===== src/rtl/median_pkg.sv =====
// Shared encodings for the streaming 3x3 median filter.
// Mode values, FSM states and the window-to-output latency.
package median_pkg;

    localparam logic [1:0] MODE_MED = 2'd0;
    localparam logic [1:0] MODE_MIN = 2'd1;
    localparam logic [1:0] MODE_MAX = 2'd2;
    localparam logic [1:0] MODE_CTR = 2'd3;

    // window register plus three sort stages
    localparam int MED_LAT = 4;

    typedef enum logic [1:0] {
        IDLE  = 2'd0,
        RUN   = 2'd1,
        FLUSH = 2'd2,
        DONE  = 2'd3
    } state_t;

endpackage


===== src/rtl/median9_sort.sv =====
// Pipelined 9-value compare-exchange network with a shared enable.
// Produces min, median and max of the window, plus a passthrough tag.
module median9_sort
    import median_pkg::*;
#(
    parameter int DATA_W = 8
) (
    input  logic                   clk,
    input  logic                   rst,
    input  logic                   i_en,
    input  logic                   i_vld,
    input  logic [8:0][DATA_W-1:0] i_win,
    input  logic [DATA_W-1:0]      i_tag,
    output logic                   o_vld,
    output logic                   o_busy,
    output logic [DATA_W-1:0]      o_min,
    output logic [DATA_W-1:0]      o_med,
    output logic [DATA_W-1:0]      o_max,
    output logic [DATA_W-1:0]      o_tag
);

    localparam int NS = MED_LAT - 1;

    typedef logic [DATA_W-1:0] pix_t;

    function automatic pix_t mn(input pix_t a, input pix_t b);
        return (a < b) ? a : b;
    endfunction

    function automatic pix_t mx(input pix_t a, input pix_t b);
        return (a < b) ? b : a;
    endfunction

    function automatic pix_t md3(input pix_t a, input pix_t b, input pix_t c);
        return mx(mn(a, b), mn(mx(a, b), c));
    endfunction

    logic [NS-1:0] r_v;

    pix_t r_lo [3];
    pix_t r_md [3];
    pix_t r_hi [3];
    pix_t r_t1;

    pix_t r_min2;
    pix_t r_max2;
    pix_t r_a;
    pix_t r_b;
    pix_t r_c;
    pix_t r_t2;

    pix_t r_min3;
    pix_t r_med3;
    pix_t r_max3;
    pix_t r_t3;

    // stage 1 sorts each window row
    always_ff @(posedge clk or posedge rst) begin
        if (rst) begin
            for (int i = 0; i < 3; i++) begin
                r_lo[i] <= '0;
                r_md[i] <= '0;
                r_hi[i] <= '0;
            end
            r_t1 <= '0;
        end else if (i_en) begin
            for (int i = 0; i < 3; i++) begin
                r_lo[i] <= mn(mn(i_win[3*i], i_win[3*i+1]), i_win[3*i+2]);
                r_md[i] <= md3(i_win[3*i], i_win[3*i+1], i_win[3*i+2]);
                r_hi[i] <= mx(mx(i_win[3*i], i_win[3*i+1]), i_win[3*i+2]);
            end
            r_t1 <= i_tag;
        end
    end

    // stage 2 reduces the row columns; the row-min/row-max extremes are global
    always_ff @(posedge clk or posedge rst) begin
        if (rst) begin
            r_min2 <= '0;
            r_max2 <= '0;
            r_a    <= '0;
            r_b    <= '0;
            r_c    <= '0;
            r_t2   <= '0;
        end else if (i_en) begin
            r_min2 <= mn(mn(r_lo[0], r_lo[1]), r_lo[2]);
            r_a    <= mx(mx(r_lo[0], r_lo[1]), r_lo[2]);
            r_b    <= md3(r_md[0], r_md[1], r_md[2]);
            r_c    <= mn(mn(r_hi[0], r_hi[1]), r_hi[2]);
            r_max2 <= mx(mx(r_hi[0], r_hi[1]), r_hi[2]);
            r_t2   <= r_t1;
        end
    end

    always_ff @(posedge clk or posedge rst) begin
        if (rst) begin
            r_min3 <= '0;
            r_med3 <= '0;
            r_max3 <= '0;
            r_t3   <= '0;
        end else if (i_en) begin
            r_min3 <= r_min2;
            r_med3 <= md3(r_a, r_b, r_c);
            r_max3 <= r_max2;
            r_t3   <= r_t2;
        end
    end

    always_ff @(posedge clk or posedge rst) begin
        if (rst) begin
            r_v <= '0;
        end else if (i_en) begin
            r_v <= {r_v[NS-2:0], i_vld};
        end
    end

    assign o_vld  = r_v[NS-1];
    assign o_busy = |r_v[NS-2:0];
    assign o_min  = r_min3;
    assign o_med  = r_med3;
    assign o_max  = r_max3;
    assign o_tag  = r_t3;

endmodule


===== src/rtl/median_filter_stream.sv =====
// Streaming 3x3 median filter with two line buffers and start/done framing.
// Define MEDIAN_MODE_EN to add the mode port (median/min/max/centre).
module median_filter_stream
    import median_pkg::*;
#(
    parameter int DATA_W = 8,
    parameter int IMG_W  = 64,
    parameter int IMG_H  = 64
) (
    input  logic              clk,
    input  logic              rst,
    input  logic              start,
`ifdef MEDIAN_MODE_EN
    input  logic [1:0]        mode,
`endif
    output logic              done,
    input  logic [DATA_W-1:0] in_data,
    input  logic              in_valid,
    output logic              in_ready,
    output logic [DATA_W-1:0] out_data,
    output logic              out_valid,
    input  logic              out_ready
);

    localparam int CW = $clog2(IMG_W);
    localparam int RW = $clog2(IMG_H);
    localparam logic [CW-1:0] COL_LAST = CW'(IMG_W - 1);
    localparam logic [RW-1:0] ROW_LAST = RW'(IMG_H - 1);

    state_t r_state;
    state_t w_state_nx;

    logic [CW-1:0] r_col;
    logic [RW-1:0] r_row;

    logic [DATA_W-1:0] r_lb0 [IMG_W];
    logic [DATA_W-1:0] r_lb1 [IMG_W];

    logic [8:0][DATA_W-1:0] r_win;
    logic                   r_win_vld;

    logic [1:0] w_mode;
    logic       w_adv;
    logic       w_acc;
    logic       w_last;
    logic       w_win_done;
    logic       w_busy;
    logic       w_sort_busy;

    logic [DATA_W-1:0] w_top;
    logic [DATA_W-1:0] w_mid;
    logic [DATA_W-1:0] w_min;
    logic [DATA_W-1:0] w_med;
    logic [DATA_W-1:0] w_max;
    logic [DATA_W-1:0] w_ctr;

    assign w_adv      = ~out_valid | out_ready;
    assign in_ready   = (r_state == RUN) & w_adv;
    assign w_acc      = in_valid & in_ready;
    assign w_last     = (r_col == COL_LAST) & (r_row == ROW_LAST);
    assign w_win_done = (r_col >= CW'(2)) & (r_row >= RW'(2));
    assign w_top      = r_lb1[r_col];
    assign w_mid      = r_lb0[r_col];
    assign w_busy     = r_win_vld | w_sort_busy;
    assign done       = (r_state == DONE);

    // counters return to zero after the last pixel, so each frame starts clean
    always_ff @(posedge clk or posedge rst) begin
        if (rst) begin
            r_col <= '0;
            r_row <= '0;
        end else if (w_acc) begin
            if (r_col == COL_LAST) begin
                r_col <= '0;
                r_row <= (r_row == ROW_LAST) ? '0 : r_row + 1'b1;
            end else begin
                r_col <= r_col + 1'b1;
            end
        end
    end

    always_ff @(posedge clk or posedge rst) begin
        if (rst) begin
            for (int i = 0; i < IMG_W; i++) begin
                r_lb0[i] <= '0;
                r_lb1[i] <= '0;
            end
        end else if (w_acc) begin
            r_lb1[r_col] <= w_mid;
            r_lb0[r_col] <= in_data;
        end
    end

    // window columns shift left; a bubble is inserted on idle advancing cycles
    always_ff @(posedge clk or posedge rst) begin
        if (rst) begin
            r_win     <= '0;
            r_win_vld <= 1'b0;
        end else begin
            if (w_adv) begin
                r_win_vld <= w_acc & w_win_done;
            end
            if (w_acc) begin
                r_win[0] <= r_win[1];
                r_win[1] <= r_win[2];
                r_win[2] <= w_top;
                r_win[3] <= r_win[4];
                r_win[4] <= r_win[5];
                r_win[5] <= w_mid;
                r_win[6] <= r_win[7];
                r_win[7] <= r_win[8];
                r_win[8] <= in_data;
            end
        end
    end

    always_ff @(posedge clk or posedge rst) begin
        if (rst) begin
            r_state <= IDLE;
        end else begin
            r_state <= w_state_nx;
        end
    end

    always_comb begin
        w_state_nx = r_state;
        unique case (r_state)
            IDLE: begin
                if (start) begin
                    w_state_nx = RUN;
                end
            end
            RUN: begin
                if (w_acc & w_last) begin
                    w_state_nx = FLUSH;
                end
            end
            FLUSH: begin
                if (~w_busy & out_valid & out_ready) begin
                    w_state_nx = DONE;
                end
            end
            DONE: begin
                w_state_nx = IDLE;
            end
        endcase
    end

`ifdef MEDIAN_MODE_EN
    logic [1:0] r_mode;

    always_ff @(posedge clk or posedge rst) begin
        if (rst) begin
            r_mode <= MODE_MED;
        end else if ((r_state == IDLE) & start) begin
            r_mode <= mode;
        end
    end

    assign w_mode = r_mode;
`else
    assign w_mode = MODE_MED;
`endif

    median9_sort #(
        .DATA_W (DATA_W)
    ) u_sort (
        .clk    (clk),
        .rst    (rst),
        .i_en   (w_adv),
        .i_vld  (r_win_vld),
        .i_win  (r_win),
        .i_tag  (r_win[4]),
        .o_vld  (out_valid),
        .o_busy (w_sort_busy),
        .o_min  (w_min),
        .o_med  (w_med),
        .o_max  (w_max),
        .o_tag  (w_ctr)
    );

    always_comb begin
        out_data = w_med;
        case (w_mode)
            MODE_MIN: out_data = w_min;
            MODE_MAX: out_data = w_max;
            MODE_CTR: out_data = w_ctr;
            default:  out_data = w_med;
        endcase
    end

endmodule


===== config.mk =====
export PLATFORM = asap7
export DESIGN_NAME = median_filter_stream
export DESIGN_NICKNAME = d
export VERILOG_FILES = /design/src/rtl/median_pkg.sv /design/src/rtl/median9_sort.sv /design/src/rtl/median_filter_stream.sv
export SDC_FILE = /design/constraint.sdc
export NUM_CORES = 2
export LEC_CHECK = 0
export BUFFER_PORTS_ARGS = -buffer_cell BUFx3_ASAP7_75t_R
export CELL_PAD_IN_SITES_DETAIL_PLACEMENT = 0
export CELL_PAD_IN_SITES_GLOBAL_PLACEMENT = 1
export CORE_MARGIN = 0.5
export CORE_UTILIZATION = 49
export CORNER = BC
export CTS_CLUSTER_SIZE = 12
export DETAILED_ROUTE_END_ITERATION = 6
export PLACE_DENSITY = 0.77
export SLEW_MARGIN = 20
export SYNTH_ARGS = -nofsm -noshare
export SYNTH_HDL_FRONTEND = slang
export SYNTH_SLANG_ARGS = --single-unit

===== constraint.sdc =====
# times in ps, capacitances in fF
create_clock -name clk -period 4340 [get_ports clk]
set_input_delay 434 -clock clk [delete_from_list [all_inputs] [get_ports clk]]
set_output_delay 434 -clock clk [all_outputs]
set_load 0.5 [all_outputs]

==> results.cfg <==
[outcome]
status = finished with violations
violated_checks = max-slew violations

[floorplanning]
io_pins = 24
start_util_pct = 49.2
die_area_mm2 = 0.00219
fp-row-count = 169
die_w_um = 46.8
floorplan.core_area_mm2 = 0.00209
die_height_um = 46.8

[critical_path]
critPathTopFamily = simple AND/OR/NAND/NOR gates
worst-r2r-cell-count = 15
critical_path_buf_inv_count = 2
worst_path_cell_trace = BUFx3, OR2x2, AND3x1, BUFx3
crit_path_top_delay_cell = AND3x1_ASAP7_75t_R
critPathArrivalTime_ps = 512
total_stage_count_of_the_critical_path = 4
crit_path_frequent_cell = BUFx3_ASAP7_75t_R
reg2reg_from = r_col[0]
critPathRequiredTime_ps = 3906
worstSetupStartpointType = primary input
crit_start = out_ready
criticalPathCategory = in2out
cpPeakStageDelay_ps = 29
timing.critical_path.to_type = output port
critical_path.reg2reg.endpoint = r_lb1[472]
setup.reg_to_reg.worst_slack_ps = 3451
timing.critical_path.to = in_ready
cp_max_fo = 4

[yosys]
yosys_most_used_dff = DFFASRHQNx1_ASAP7_75t_R
leading_cell_types_by_count_after_synthesis = 1,352 x NAND2x1_ASAP7_75t_R, 1,242 x OA21x2_ASAP7_75t_R, 1,218 x DFFASRHQNx1_ASAP7_75t_R, 636 x BUFx2_ASAP7_75t_R, 582 x INVx1_ASAP7_75t_R
synth_cells = 7405
synthDominantAreaCellType = DFFASRHQNx1_ASAP7_75t_R
ys_top_cells_by_area = DFFASRHQNx1_ASAP7_75t_R 45%, OA21x2_ASAP7_75t_R 12%, NAND2x1_ASAP7_75t_R 12%, OA211x2_ASAP7_75t_R 6.3%, BUFx2_ASAP7_75t_R 4.5%
synth_top_cell_area_share_pct = 45.0
synth_warnings = 1
postSynthAreaPerCell_um2 = 0.139
count_of_different_cell_masters_after_synthesis = 47
yosysSeqAreaShare_pct = 45.0
yosysMostFrequentCell = NAND2x1_ASAP7_75t_R
synth.ff_latch_count = 1218
postSynth.asyncResetShare_pct = 100
synth_area_mm2 = 0.00103

[min_path]
hp-class = reg2reg

[detailed_routing]
routed-via-count = 73400
detailroute.wirelength.m4_mm = 2.94
drt_first_pass_iters = 4
drcViolationCount = 0
routed_length_on_m3_mm = 12.8
vias_per_cell = 8.51
dr.first_iter.drc_count = 1950
routedWlPerCell_um = 3.00
m2_length_mm = 9.63
ant_nets = 0
totalWireLength_mm = 25.9

[cts]
latest_clock_arrival_within_the_worst_skew_pair_ps = 86
hold_buffers = 0
cts.repair.resized = 0
cts_buffers = 111
cts-root-buf = BUFx16f_ASAP7_75t_R
clock_sinks = 1218
clock_tree.htree_level_count = 3
clk_path_buf_depth = 3
postCtsSetupRepairBufs = 0
tritoncts = done
clkTransAtPathRegs_ps = 10

[power]
pwr_density_cell_mw_per_mm2 = 2550
static-leakage-power_nw = 645
power.ir.vdd_worst_v = 0.000900

[cells_and_area]
drive_above_1_share_pct = 31.3
num-nets-final = 8211
utilization_pct = 53.0
antenna_cells_inserted = 0
area_growth_syn_to_layout_pct = 7.77

[grt]
largest_net_degree_at_the_start_of_global_routing = 126
track_usage_pct = 13.7
global_route.overflow_total = 0
grt_pass1_vias = 62100
grt_first_pass_wirelength_mm = 37.9

[place]
port-buffer-count = 23
place_congestion = 0.589
place.detailed.hpwl_mm = 15.7

[sta]
slew_headroom_pct = -2.07
clock.fmax_mhz = 1060
final.setup_skew_ps = 13.1
finalHoldViolCount = 0
finalCriticalPeriod_ps = 946
report.final.setup_viol = 0
period_share_pct = 21.8
tightest_slew_ps = 327
tns_ps = 0
setup_repair_after_global_routing_missed_its_margin = no
final_max_slew_viol_count = 13

[job]
max_cap_viols = 0
## report_power, final
group	total, mW	internal [mW]	switching, mW
Clock	0.509	0.339	0.170
Sequential	0.724	0.604	0.119
Combinational	1.59	0.739	0.850
## stage by stage
step | hold slack (ps) | power [mW] | instance area (um2) | setup slack (ps) | std cells
2_1_floorplan | 37.2 | 2.18 | 1080 | 1546 | 8622
5_1_grt | 40.2 | 2.90 | 1110 | 3392 | 8627
4_1_cts | 38.6 | 2.81 | 1110 | 3394 | 8623
3_3_place_gp | 38.5 | 2.29 | 1060 | 3394 | 8504
3_5_place_dp | 38.8 | 2.30 | 1060 | 3394 | 8504
6_report | 39.3 | 2.82 | 1110 | 3394 | 8627
## worst min-delay path by stage
stage | to | startpoint | slack (ps) | depth (start not counted)
floorplan | u_sort.o_med[1] | u_sort.o_med[1] | 37 | 1
global placement | u_sort.o_med[1] | u_sort.o_med[1] | 38 | 1
detailed placement | u_sort.o_med[1] | u_sort.o_med[1] | 39 | 1
CTS | r_win[60] | r_win[68] | 39 | 1
global route | u_sort.o_med[1] | u_sort.o_med[1] | 40 | 1
finish | u_sort.o_med[1] | u_sort.o_med[1] | 39 | 1
## cell type report
| cell class | instances | area, um2 |
|---|---|---|
| tap | 423 | 12.3 |
| sequential | 1218 | 462 |
| clock buffer | 113 | 48.0 |
| clock inverter | 6 | 1.57 |
| tie | 1218 | 53.3 |
| fill | 10800 | 980 |
| inverter | 582 | 25.6 |
| timing repair buffer | 109 | 11.9 |
| multi-input combinational | 4958 | 493 |
## kinds of logic (layout without fill, tap and decap cells)
family,Yosys count,after routing,share of synthesized area (%)
xor+xnor,75,75,1.17
simple gates,2302,2302,19.8
compound gates,2542,2542,26.5
other cells,1,1218,0.00426
fa+ha+maj,39,39,0.498
buf+inv,1228,810,7.10
flops,1218,1218,45.0
## placed cells by master, fill, tap and decap left out, types with 6 or more instances in the layout
cell and n:
AOI211x1_ASAP7_75t_R 10, BUFx6f_ASAP7_75t_R 24, NOR3x1_ASAP7_75t_R 13, NOR2x1_ASAP7_75t_R 71, OA222x2_ASAP7_75t_R 7, XOR2x2_ASAP7_75t_R 22
AO22x1_ASAP7_75t_R 24, AOI21x1_ASAP7_75t_R 82, NAND2x1_ASAP7_75t_R 1351, OA211x2_ASAP7_75t_R 551, OA22x2_ASAP7_75t_R 9, OR3x1_ASAP7_75t_R 333
OR4x1_ASAP7_75t_R 21, OA21x2_ASAP7_75t_R 1242, AO221x1_ASAP7_75t_R 20, XNOR2x2_ASAP7_75t_R 51, BUFx16f_ASAP7_75t_R 13, BUFx24_ASAP7_75t_R 102
OA33x2_ASAP7_75t_R 6, AND2x2_ASAP7_75t_R 241, OR2x2_ASAP7_75t_R 129, OA31x2_ASAP7_75t_R 6, AOI22x1_ASAP7_75t_R 23, AO211x2_ASAP7_75t_R 14
DFFASRHQNx1_ASAP7_75t_R 1218, AND3x1_ASAP7_75t_R 106, TIEHIx1_ASAP7_75t_R 1218, OAI21x1_ASAP7_75t_R 67, AO21x1_ASAP7_75t_R 453, BUFx3_ASAP7_75t_R 81
OAI22x1_ASAP7_75t_R 10, AND4x1_ASAP7_75t_R 24, INVx1_ASAP7_75t_R 576, MAJx2_ASAP7_75t_R 39
## layer usage
metal,GRT usage (%),part of all wire (%),vias up
M5,1.66,1.7,4
M6,0,0.0039,2
M1,-,-,25200
M7,0.100,0.085,-
M4,2.51,11,300
M3,28.2,50,4942
M2,34.9,37,42900
## worst reg2reg max path: cells and delay by family (launching register included)
kind	cells	stage delay, ps
buffers and inverters	6	449
AOI/OAI and AO/OA	5	186
and+or+nand+nor	4	138
DFF	1	96
## state kept, by name, indices dropped and copies added (netlist names)
register	flops
r_col	6
r_lb0	512
r_lb1	512
r_row	6
r_state	2
r_win	72
r_win_vld	1
u_sort.o_med	8
u_sort.r_a	8
u_sort.r_b	8
u_sort.r_c	8
u_sort.r_hi	24
u_sort.r_lo	24
u_sort.r_md	24
u_sort.r_v	3
(Power assumes the default switching activity.)
